The PDK used here is IHP SG13G2 with a modified .lib file: the timing, capacitance and power values were changed, while the .lef, .gds and wire RC files are unchanged. All results below are for the modified .lib, and differ from what the original PDK gives.

$ cat config.mk
export PLATFORM = ihp-sg13g2
export DESIGN_NAME = cpl_resp_arbiter
export DESIGN_NICKNAME = d
export VERILOG_FILES = /design/src/rtl/cpl_resp_arbiter_pkg.sv /design/src/rtl/cpl_resp_arbiter.sv
export SDC_FILE = /design/constraint.sdc
export NUM_CORES = 1
export LEC_CHECK = 0
export BUFFER_PORTS_ARGS = -buffer_cell sg13g2_buf_2
export CAP_MARGIN = 0
export CORE_AREA = 25 25 88 91
export CTS_CLUSTER_SIZE = 4
export DETAILED_ROUTE_END_ITERATION = 16
export DIE_AREA = 0 0 113 116
export LIB_FILES = /design/modified/sg13g2_stdcell_typ_1p20V_25C.lib
export MAX_ROUTING_LAYER = Metal4
export PLACE_DENSITY_LB_ADDON = 0.2
export SLEW_MARGIN = 20
export SYNTH_ARGS = -nofsm -noshare
export SYNTH_HDL_FRONTEND = slang
export SYNTH_SLANG_ARGS = --single-unit
$ cat constraint.sdc
create_clock -name i_clk -period 0.8 [get_ports i_clk]
set_input_delay 0.04 -clock i_clk [delete_from_list [all_inputs] [get_ports i_clk]]
set_output_delay 0.04 -clock i_clk [all_outputs]
set_load 0.01 [all_outputs]
$ cat src/rtl/cpl_resp_arbiter_pkg.sv
// Shared bridge encodings: completion channel select and arbiter state codes.
// The select encoding is common with the AXI-to-PCIe completion mapping logic.
package cpl_resp_arbiter_pkg;

    localparam logic READ_RESP  = 1'b0;
    localparam logic WRITE_RESP = 1'b1;

    localparam logic [1:0] ST_IDLE  = 2'b00;
    localparam logic [1:0] ST_GNT_R = 2'b01;
    localparam logic [1:0] ST_GNT_B = 2'b10;

endpackage

$ cat src/rtl/cpl_resp_arbiter.sv
// Weighted round-robin share of the completion generator between the R and B
// response-info FIFOs; grant is locked for the life of each completion.
module cpl_resp_arbiter
    import cpl_resp_arbiter_pkg::*;
#(
    parameter int R_WEIGHT  = 4,
    parameter int B_WEIGHT  = 1,
    parameter int CNT_WIDTH = 3
) (
    input  logic i_clk,
    input  logic i_rst,
    input  logic i_RVALID_fifo,
    input  logic i_BVALID_fifo,
    input  logic i_cpl_info_inc,
    output logic o_channel_sel,
    output logic o_cpl_valid,
    output logic o_r_ch_read_info_inc,
    output logic o_b_ch_read_inc,
    output logic o_grant_r,
    output logic o_grant_b,
    output logic o_protocol_err
);

    // One extra bit so burst_cnt+1 can reach a weight of 2^CNT_WIDTH.
    localparam logic [CNT_WIDTH:0] W_R = (CNT_WIDTH+1)'(R_WEIGHT);
    localparam logic [CNT_WIDTH:0] W_B = (CNT_WIDTH+1)'(B_WEIGHT);

    logic [1:0]           r_state;
    logic [CNT_WIDTH-1:0] r_burst_cnt;
    logic                 r_last_served;
    logic                 r_channel_sel;
    logic                 r_protocol_err;

    logic                 w_gnt_r;
    logic                 w_gnt_b;
    logic                 w_x_valid;
    logic                 w_y_valid;
    logic                 w_consume;
    logic                 w_x_ch;
    logic                 w_y_ch;
    logic [1:0]           w_y_state;
    logic [CNT_WIDTH:0]   w_cnt_inc;
    logic [CNT_WIDTH:0]   w_weight;
    logic                 w_expired;

    assign w_gnt_r   = (r_state == ST_GNT_R);
    assign w_gnt_b   = (r_state == ST_GNT_B);
    assign w_x_valid = (w_gnt_r & i_RVALID_fifo) | (w_gnt_b & i_BVALID_fifo);
    assign w_y_valid = w_gnt_r ? i_BVALID_fifo : i_RVALID_fifo;
    assign w_consume = i_cpl_info_inc & w_x_valid;
    assign w_x_ch    = w_gnt_b ? WRITE_RESP : READ_RESP;
    assign w_y_ch    = w_gnt_r ? WRITE_RESP : READ_RESP;
    assign w_y_state = w_gnt_r ? ST_GNT_B : ST_GNT_R;
    assign w_cnt_inc = {1'b0, r_burst_cnt} + {{CNT_WIDTH{1'b0}}, 1'b1};
    assign w_weight  = w_gnt_r ? W_R : W_B;
    assign w_expired = (w_cnt_inc >= w_weight);

    always_ff @(posedge i_clk) begin
        if (i_rst) begin
            r_state        <= ST_IDLE;
            r_burst_cnt    <= '0;
            r_last_served  <= WRITE_RESP;
            r_channel_sel  <= READ_RESP;
            r_protocol_err <= 1'b0;
        end else begin
            if (i_cpl_info_inc && !w_consume) begin
                r_protocol_err <= 1'b1;
            end
            case (r_state)
                ST_IDLE: begin
                    if (i_RVALID_fifo && (!i_BVALID_fifo || r_last_served == WRITE_RESP)) begin
                        r_state       <= ST_GNT_R;
                        r_burst_cnt   <= '0;
                        r_channel_sel <= READ_RESP;
                    end else if (i_BVALID_fifo) begin
                        r_state       <= ST_GNT_B;
                        r_burst_cnt   <= '0;
                        r_channel_sel <= WRITE_RESP;
                    end
                end
                ST_GNT_R, ST_GNT_B: begin
                    if (w_consume) begin
                        r_last_served <= w_x_ch;
                        if (!w_expired) begin
                            r_burst_cnt <= w_cnt_inc[CNT_WIDTH-1:0];
                        end else begin
                            // Weight spent: hand over directly if the other side waits.
                            r_burst_cnt <= '0;
                            if (w_y_valid) begin
                                r_state       <= w_y_state;
                                r_channel_sel <= w_y_ch;
                            end
                        end
                    end else if (!w_x_valid) begin
                        if (w_y_valid) begin
                            r_state       <= w_y_state;
                            r_burst_cnt   <= '0;
                            r_channel_sel <= w_y_ch;
                        end else begin
                            r_state <= ST_IDLE;
                        end
                    end
                end
                default: begin
                    r_state <= ST_IDLE;
                end
            endcase
        end
    end

    assign o_grant_r            = w_gnt_r;
    assign o_grant_b            = w_gnt_b;
    assign o_cpl_valid          = w_x_valid;
    assign o_channel_sel        = r_channel_sel;
    assign o_protocol_err       = r_protocol_err;
    // Pops are suppressed in a reset cycle so nothing is lost from the FIFOs.
    assign o_r_ch_read_info_inc = w_gnt_r & w_consume & ~i_rst;
    assign o_b_ch_read_inc      = w_gnt_b & w_consume & ~i_rst;

endmodule

$ cat ihp-sg13g2_excerpts/config.mk
# Excerpt of ihp-sg13g2/config.mk
# A value set with ?= is a default, which the design's own settings replace.
export DONT_USE_CELLS += \
sg13g2_lgcp_1 \
sg13g2_sighold \
sg13g2_slgcp_1 \
sg13g2_dfrbp_2
export CORE_MARGIN ?= 17.5
export PLACE_DENSITY ?= 0.65
export MIN_ROUTING_LAYER    ?= Metal2
export MAX_ROUTING_LAYER    ?= Metal5
$ cat ihp-sg13g2_excerpts/tech.lef
# Excerpt of ihp-sg13g2/lef/sg13g2_tech.lef
LAYER Metal1
  TYPE ROUTING ;
  DIRECTION HORIZONTAL ;
  PITCH 0.42 ;
  WIDTH 0.16 ;
END Metal1
LAYER Metal2
  TYPE ROUTING ;
  DIRECTION VERTICAL ;
  PITCH 0.48 ;
  WIDTH 0.20 ;
END Metal2
LAYER Metal3
  TYPE ROUTING ;
  DIRECTION HORIZONTAL ;
  PITCH 0.42 ;
  WIDTH 0.20 ;
END Metal3
LAYER Metal4
  TYPE ROUTING ;
  DIRECTION VERTICAL ;
  PITCH 0.48 ;
  WIDTH 0.20 ;
END Metal4
LAYER Metal5
  TYPE ROUTING ;
  DIRECTION HORIZONTAL ;
  PITCH 0.42 ;
  WIDTH 0.20 ;
END Metal5
# Excerpt of ihp-sg13g2/lef/sg13g2_stdcell.lef
SITE CoreSite
  CLASS CORE ;
  SIZE 0.48 BY 3.78 ;
END CoreSite
$ cat ihp-sg13g2_excerpts/setRC.tcl
# Excerpt of ihp-sg13g2/setRC.tcl
# Resistance in kohm and capacitance in pF, per um of wire. Final timing uses extracted values instead.
set_layer_rc -layer Metal2 -resistance 2.53519E-03 -capacitance 1.69121E-04
set_layer_rc -layer Metal3 -resistance 1.54329E-03 -capacitance 1.82832E-04
set_layer_rc -layer Metal4 -resistance 6.31424E-04 -capacitance 1.66454E-04
set_layer_rc -layer Metal5 -resistance 6.84051E-04 -capacitance 8.57431E-05
set_wire_rc -signal -resistance 2.07259E-03 -capacitance 1.73072E-04
set_wire_rc -clock -resistance 2.48603E-03 -capacitance 1.44812E-04
$ cat ihp-sg13g2_excerpts/modified/cells.lib
/* modified .lib: these are not the original PDK's values */
/* Excerpt of the modified library that the flow read. It holds, for a selection of cell families,
   the type with the most total area after synthesis. It also covers part of the worst setup path
   after synthesis. Some of that path's arcs have their delay table, with only the index points near
   the path's slews and loads. Where several tables fit an arc's edges, the slowest sets its delay;
   tables that set no delay on this path are left out. The other tables are samples, cut to their
   first index points. Everything else is left out. */
/* /design/modified/sg13g2_stdcell_typ_1p20V_25C.lib (modified) */
library (sg13g2_stdcell_typ_1p20V_25C) {
  delay_model : table_lookup;
  capacitive_load_unit (1,pf);
  leakage_power_unit : "1pW";
  time_unit : "1ns";
  voltage_unit : "1V";
  nom_voltage : 1.2;
  power_lut_template (POWER_7x7ds1) {
    variable_1 : input_transition_time;
    variable_2 : total_output_net_capacitance;
  }
  lu_table_template (TIMING_DELAY_7x7ds1) {
    variable_1 : input_net_transition;
    variable_2 : total_output_net_capacitance;
  }
  power_lut_template (passive_POWER_7x1ds1) {
    variable_1 : input_transition_time;
  }
  cell (sg13g2_a21o_1) {
    area : 12.7008;
    cell_leakage_power : 189.955;
    pin (X) {
      direction : "output";
      function : "((A1*A2)+B1)";
    }
    pin (A1) {
      direction : "input";
      capacitance : 0.00263605;
    }
    pin (A2) {
      direction : "input";
      capacitance : 0.00272312;
    }
    pin (B1) {
      direction : "input";
      capacitance : 0.00255268;
    }
  }
  cell (sg13g2_a221oi_1) {
    area : 14.5152;
    pin (Y) {
      direction : "output";
      function : "!((A1*A2)+(B1*B2)+C1)";
      timing () {
        related_pin : "A2";
        timing_sense : negative_unate;
        timing_type : combinational;
        when : "(A1 * B1 * !B2 * !C1)";
        cell_rise (TIMING_DELAY_7x7ds1) {
          index_1 ("0.0186, 0.0966");
          index_2 ("0.001, 0.0234, 0.039");
          values ( \
            "0.139973, 0.375569, 0.537501", \
            "0.175688, 0.412768, 0.574943" \
          );
        }
      }
    }
    pin (A1) {
      direction : "input";
      capacitance : 0.00287755;
    }
    pin (A2) {
      direction : "input";
      capacitance : 0.0029124;
    }
    pin (B1) {
      direction : "input";
      capacitance : 0.00283679;
    }
    pin (B2) {
      direction : "input";
      capacitance : 0.00292997;
    }
    pin (C1) {
      direction : "input";
      capacitance : 0.00277022;
    }
  }
  cell (sg13g2_and3_1) {
    area : 12.7008;
    cell_leakage_power : 143.729;
    pin (X) {
      direction : "output";
      function : "(A*B*C)";
      timing () {
        related_pin : "A";
        timing_sense : positive_unate;
        timing_type : combinational;
        cell_rise (TIMING_DELAY_7x7ds1) {
          index_1 ("0.0186, 0.0966, 0.174");
          index_2 ("0.001, 0.0234");
          values ( \
            "0.0566373, 0.10427", \
            "0.076671, 0.124625", \
            "0.0912549, 0.140176" \
          );
        }
      }
    }
    pin (A) {
      direction : "input";
      capacitance : 0.00263715;
    }
    pin (B) {
      direction : "input";
      capacitance : 0.00261499;
    }
    pin (C) {
      direction : "input";
      capacitance : 0.00262338;
    }
  }
  cell (sg13g2_buf_8) {
    area : 23.5872;
    cell_leakage_power : 1052.89;
    pin (X) {
      direction : "output";
      function : "A";
      timing () {
        related_pin : "A";
        timing_sense : positive_unate;
        timing_type : combinational;
        cell_rise (TIMING_DELAY_7x7ds1) {
          index_1 ("0.0186, 0.0966, 0.174");
          index_2 ("0.001, 0.1872, 0.312");
          values ( \
            "0.0536356, 0.123563, 0.165675", \
            "0.0899314, 0.160987, 0.202956", \
            "0.113545, 0.186486, 0.228365" \
          );
        }
      }
    }
    pin (A) {
      direction : "input";
      capacitance : 0.00865144;
    }
  }
  cell (sg13g2_dfrbpq_1) {
    area : 48.9888;
    cell_leakage_power : 735.143;
    pin (Q) {
      direction : "output";
      function : "IQ";
      timing () {
        related_pin : "CLK";
        timing_sense : non_unate;
        timing_type : rising_edge;
        cell_rise (TIMING_DELAY_7x7ds1) {
          index_1 ("0.0186, 0.0966");
          index_2 ("0.0234, 0.039");
          values ( \
            "0.177245, 0.211898", \
            "0.207762, 0.242507" \
          );
        }
      }
    }
    pin (CLK) {
      direction : "input";
      capacitance : 0.00332362;
      internal_power () {
        rise_power (passive_POWER_7x1ds1) {
          index_1 ("0.0186, 0.0966, 0.174");
          values ( \
            "0.0154655, 0.0149247, 0.0149617" \
          );
        }
      }
    }
    pin (D) {
      direction : "input";
      capacitance : 0.00170354;
    }
    pin (RESET_B) {
      direction : "input";
      capacitance : 0.00610399;
    }
    ff (IQ,IQN) {
      clear : "RESET_B'";
      clocked_on : "CLK";
      next_state : "D";
    }
  }
  cell (sg13g2_inv_1) {
    area : 5.4432;
    cell_leakage_power : 100.805;
    pin (Y) {
      direction : "output";
      function : "!(A)";
      timing () {
        related_pin : "A";
        timing_sense : negative_unate;
        timing_type : combinational;
        cell_rise (TIMING_DELAY_7x7ds1) {
          index_1 ("0.0186, 0.0966");
          index_2 ("0.001, 0.0234");
          values ( \
            "0.0211816, 0.0874438", \
            "0.0410284, 0.1312" \
          );
        }
      }
    }
    pin (A) {
      direction : "input";
      capacitance : 0.00352696;
    }
  }
  cell (sg13g2_nand4_1) {
    area : 10.8864;
    cell_leakage_power : 76.0046;
    pin (Y) {
      direction : "output";
      function : "!(A*B*C*D)";
      timing () {
        related_pin : "D";
        timing_sense : negative_unate;
        timing_type : combinational;
        cell_fall (TIMING_DELAY_7x7ds1) {
          index_1 ("0.0186, 0.0966, 0.174");
          index_2 ("0.001, 0.0234");
          values ( \
            "0.0638764, 0.200885", \
            "0.0837714, 0.223288", \
            "0.097405, 0.241346" \
          );
        }
      }
      internal_power () {
        related_pin : "D";
        rise_power (POWER_7x7ds1) {
          index_1 ("0.0186, 0.0966, 0.174");
          index_2 ("0.001, 0.0234, 0.039");
          values ( \
            "0.00327004, 0.00321751, 0.00321377", \
            "0.00298675, 0.00310095, 0.00302951", \
            "0.00301846, 0.00302297, 0.00305844" \
          );
        }
      }
    }
    pin (A) {
      direction : "input";
      capacitance : 0.00289974;
    }
    pin (B) {
      direction : "input";
      capacitance : 0.00304044;
    }
    pin (C) {
      direction : "input";
      capacitance : 0.00305936;
    }
    pin (D) {
      direction : "input";
      capacitance : 0.00302933;
    }
  }
  cell (sg13g2_nor2_1) {
    area : 7.2576;
    cell_leakage_power : 67.9973;
    pin (Y) {
      direction : "output";
      function : "!(A+B)";
    }
    pin (A) {
      direction : "input";
      capacitance : 0.00340556;
    }
    pin (B) {
      direction : "input";
      capacitance : 0.00326935;
    }
  }
  cell (sg13g2_nor2b_1) {
    area : 9.072;
    pin (Y) {
      direction : "output";
      function : "!(A+!B_N)";
      timing () {
        related_pin : "B_N";
        timing_sense : positive_unate;
        timing_type : combinational;
        cell_rise (TIMING_DELAY_7x7ds1) {
          index_1 ("0.0186, 0.0966, 0.174, 0.3294");
          index_2 ("0.001, 0.0234");
          values ( \
            "0.0481667, 0.136143", \
            "0.0706374, 0.15878", \
            "0.0850826, 0.173346", \
            "0.105632, 0.194429" \
          );
        }
      }
    }
    pin (A) {
      direction : "input";
      capacitance : 0.0032743;
    }
    pin (B_N) {
      direction : "input";
      capacitance : 0.00253784;
    }
  }
  cell (sg13g2_o21ai_1) {
    area : 9.072;
    cell_leakage_power : 120.308;
    pin (Y) {
      direction : "output";
      function : "!((A1+A2)*B1)";
      timing () {
        related_pin : "A1";
        timing_sense : negative_unate;
        timing_type : combinational;
        cell_rise (TIMING_DELAY_7x7ds1) {
          index_1 ("0.0186, 0.0966, 0.174");
          index_2 ("0.001, 0.0234");
          values ( \
            "0.0541416, 0.181138", \
            "0.0772321, 0.207386", \
            "0.092246, 0.22985" \
          );
        }
      }
      internal_power () {
        related_pin : "B1";
        rise_power (POWER_7x7ds1) {
          index_1 ("0.0186, 0.0966");
          index_2 ("0.001, 0.0234");
          values ( \
            "0.00222672, 0.00290197", \
            "0.00202507, 0.00259164" \
          );
        }
      }
    }
    pin (A1) {
      direction : "input";
      capacitance : 0.00313554;
    }
    pin (A2) {
      direction : "input";
      capacitance : 0.00310676;
    }
    pin (B1) {
      direction : "input";
      capacitance : 0.00298496;
    }
  }
  cell (sg13g2_or2_1) {
    area : 9.072;
    cell_leakage_power : 163.151;
    pin (X) {
      direction : "output";
      function : "(A+B)";
      timing () {
        related_pin : "A";
        timing_sense : positive_unate;
        timing_type : combinational;
        cell_rise (TIMING_DELAY_7x7ds1) {
          index_1 ("0.0186, 0.0966, 0.174");
          index_2 ("0.001, 0.0234");
          values ( \
            "0.035511, 0.0770748", \
            "0.0589242, 0.100818", \
            "0.0740231, 0.116464" \
          );
        }
      }
    }
    pin (A) {
      direction : "input";
      capacitance : 0.00271563;
    }
    pin (B) {
      direction : "input";
      capacitance : 0.00252683;
    }
  }
  cell (sg13g2_tiehi) {
    area : 7.2576;
    cell_leakage_power : 91.1638;
    pin (L_HI) {
      direction : "output";
      function : "1";
    }
  }
}
(results with the modified .lib)
; ---- The excerpt's cells in the synthesized netlist
[synth_cells_by_type]
columns = cell_type, count, total_area_um2
row1 = dfrbpq_1, 7, 342.9
row2 = o21ai_1, 7, 63.5
row3 = nand4_1, 4, 43.5
row4 = a21o_1, 3, 38.1
row5 = inv_1, 6, 32.7
row6 = a221oi_1, 2, 29.0
row7 = nor2_1, 4, 29.0
row8 = nor2b_1, 3, 27.2
row9 = buf_8, 1, 23.6
row10 = and3_1, 1, 12.7
row11 = or2_1, 1, 9.1
row12 = tiehi, 1, 7.3
row13 = other types (8), 20, 188.7
row14 = total, 60, 847.3

; ---- Worst setup path after synthesis, arc by arc
; No wires, ideal clock.
[synth_path_start]
path_type = flip-flop to flip-flop
launch_clk_at_ns = 0.0000
[synth_path_arcs]
columns = cell_type, arc, edges, input_slew_ns, load_cap_pF, cell_delay_ns, t_out_ns
row1 = dfrbpq_1, CLK->Q, rise->rise, 0.0000, 0.0299, 0.1845, 0.1845
row2 = nor2b_1, B_N->Y, rise->rise, 0.1034, 0.0228, 0.1578, 0.3423
row3 = nand4_1, D->Y, rise->fall, 0.1368, 0.0029, 0.1027, 0.4450
row4 = a221oi_1, A2->Y, fall->rise, 0.0588, 0.0017, 0.1657, 0.6106
[synth_path_end]
arrival_ns = 0.6106
t_required_ns = 0.6844
path_slack_ns = 0.0738

(results with the modified .lib)
==> results.py <==
metrics = {
    "run_status": {
        "status": "complete, no violations",
    },
    "final_layout": {
        "multi_input_area_um2": 448.2,
        "final_area_um2": 1056,
        "post-route-util": 0.2633,
        "drive_gt1_frac": 0.2326,
        "area_growth_pct": 24.63,
        "nNetsFinal": 92,
        "regArea_um2": 346.6,
        "fillers": 305,
        "antenna_cells": 0,
    },
    "setup_path": {
        "r2r_setup_slack_ns": 0.07,
        "critPathCaptureType": "register",
        "critPathArrivalTime_ns": 0.79,
        "crit_path_start_kind": "register",
        "r2r-end": "r_state[1]",
        "critical_path.max_fanout": 5,
        "critical_path_class": "reg -> reg",
        "worstRegToRegCells": 4,
        "critPathRequiredTime_ns": 0.86,
        "r2r-start": "r_burst_cnt[0]",
        "startpoint": "r_burst_cnt[0]",
    },
    "power_and_ir_drop": {
        "irDropWorstVdd_mv": 2.490,
        "p_leak_nw": 283.1,
        "p_per_area_nw_per_um2": 1044,
    },
    "sta": {
        "post-route-period-util": 0.9174,
        "finalWorstSetupSlack_ns": 0.06610,
        "hold_viol_final": 0,
        "min_period_ns": 0.7339,
        "finalSetupTns_ns": 0,
        "setup_violations": 0,
        "fmax_mhz": 1363,
        "drv_fanout": 0,
        "finalMaxSlewViolations": 0,
        "max_slew_margin": 0.9331,
        "holdWs_ns": 0.04518,
        "worst_slew_pin_slew_ns": 0.1677,
        "finalClockSkew_ns": 0.0005662,
        "rsz0062_at_grt": "false",
    },
    "placement": {
        "hpwl_um": 1438,
        "io_buffer_count": 11,
        "placed_cell_area_um2": 1003,
        "place_congestion": 0.5683,
        "dp_worst_setup_slack_ns": 0.05227,
    },
    "cts": {
        "htree_levels": 1,
        "cts_hold_repair.buffers": 0,
        "clock_latency_ns": 0.15,
        "cts_tree": "built",
        "clkSinkCount": 7,
        "clk_pin_slew_ns": 0.05,
        "root_buffer": "buf_2",
        "cts_buffers": 3,
        "clk_path_buf_depth": 2,
    },
    "floorplanning": {
        "taps": 0,
        "design.die.area_um2": 13110,
        "die_w_um": 113,
        "start_util": 0.2113,
        "core-area_um2": 4010,
        "die_h_um": 116,
        "rows": 17,
        "io_pins": 12,
    },
    "synth": {
        "yosysSeqAreaShare": 0.4047,
        "synth.avg_cell_area_um2": 14.12,
        "ys_warn_count": 1,
        "syn_area_um2": 847.3,
        "syn_inst": 60,
        "yosysUniqueCellTypes": 20,
        "ys_ff_latch": 7,
    },
    "detailed_routing": {
        "post_drt_wl_per_cell_um": 20.26,
        "vias_per_cell": 5.430,
        "vias": 467,
        "dr.pass1.iters": 4,
        "drt_wl_total_um": 1742,
        "ant_nets": 0,
        "drcViolationCount": 0,
        "first_iter_violations": 11,
    },
    "global_route": {
        "antenna_found_initial": 0,
        "grt_max_degree": 9,
        "grt_pass1_vias": 475,
        "gr-total-overflow": 0,
        "grt.total_usage": 0.02700,
        "grt_pass1_wl_um": 2685,
    },
    "worst_hold_path": {
        "worstHoldEndpoint": "r_burst_cnt[1]",
        "min_path_cells": 2,
        "hold_start": "i_rst",
        "hp-class": "in -> reg",
    },
    "job": {
        "max-cap-violations": 0,
    },
}
## cell usage after synthesis
master / n / area, um2
or2_1: 1 / 9.072
nor2_1: 4 / 29.03
o21ai_1: 7 / 63.50
nand3b_1: 3 / 38.10
tiehi: 1 / 7.258
nand2_1: 5 / 36.29
nor4_1: 1 / 10.89
and3_1: 1 / 12.70
nand3_1: 2 / 18.14
nor2b_1: 3 / 27.22
inv_1: 6 / 32.66
buf_8: 1 / 23.59
a21o_1: 3 / 38.10
nor3_1: 1 / 9.072
nand2b_1: 4 / 36.29
a221oi_1: 2 / 29.03
dfrbpq_1: 7 / 342.9
nand4_1: 4 / 43.55
nor2b_2: 1 / 12.70
a21oi_1: 3 / 27.22
## where the power goes
part	internal, mW	switching (mW)	total, mW
registers	0.703	0.0173	0.721
clock network	0.109	0.0925	0.202
logic	0.0935	0.0862	0.180
total	0.906	0.196	1.10
## cell usage in the layout (no fill, tap or decap)
cell       n
a21o_1     3
buf_2     15
nand2_2    1
nor3_1     1
inv_1      7
nand3b_1   3
tiehi      7
a221oi_1   2
nand3_1    2
nand2_1    4
nor2b_2    2
nor4_1     1
or2_1      1
nand2b_1   4
nor2b_1    2
dfrbpq_1   5
and3_1     1
buf_1      5
o21ai_1    7
a21oi_1    3
nor2_1     4
dfrbpq_2   2
nand4_1    4
## per-layer routing
metal   GRT usage  vias to the layer above  part of all wire  wire, um
Metal5          -                        -                 0         0
Metal1          -                      261                 -         -
Metal2    0.04501                      197              0.47       815
Metal4          0                        0             0.033        57
Metal3    0.03415                        9              0.50       869
## per-stage QoR
stage | std cells | total power, mW
global route | 86 | 1.154
CTS | 85 | 1.100
finish | 86 | 1.102
floorplan | 66 | 0.8254
detailed placement | 81 | 0.8968
global placement | 81 | 0.9002
## flip-flops by register name, indices dropped and copies added (netlist names)
name	count
r_last_served	1
r_burst_cnt	2
r_state	2
o_protocol_err	1
o_channel_sel	1
## final cells by class
class | count | share of cell area
clock buffer | 3 | 0.02577
clock inverter | 1 | 0.005155
inverter | 6 | 0.03093
multi-input combinational | 45 | 0.4244
sequential | 7 | 0.3282
tie | 7 | 0.04811
timing repair buffer | 17 | 0.1375
## cells by family (layout without fill, tap and decap cells)
logic type      after synthesis  count (layout)  synth area share
other cells                   1               7          0.008565
buf+inv                       7              27           0.06638
compound gates               15              15            0.1863
flops                         7               7            0.4047
simple gates                 30              30            0.3340
## how the worst max path moves through the flow
stage	end	slack, ns	cells after the start
2_1_floorplan	r_burst_cnt[1]	0.07	3
3_3_place_gp	r_state[1]	0.03	5
3_5_place_dp	r_state[1]	0.05	5
4_1_cts	o_r_ch_read_info_inc	0.007	4
5_1_grt	o_b_ch_read_inc	0.001	5
6_report	r_state[1]	0.07	4
## timing repair
item / in CTS / in global routing
setup buffers: 0 / 1
setup endpoints to repair: 0 / 5
resized for setup: 0 / 5
## critical path, stage by stage, from the launching register on
cell      delay (ns)
dfrbpq_1        0.18
and3_1          0.09
o21ai_1         0.07
a221oi_1        0.22
nand2b_1        0.08
No activity file was read; power rests on OpenSTA's default activity.
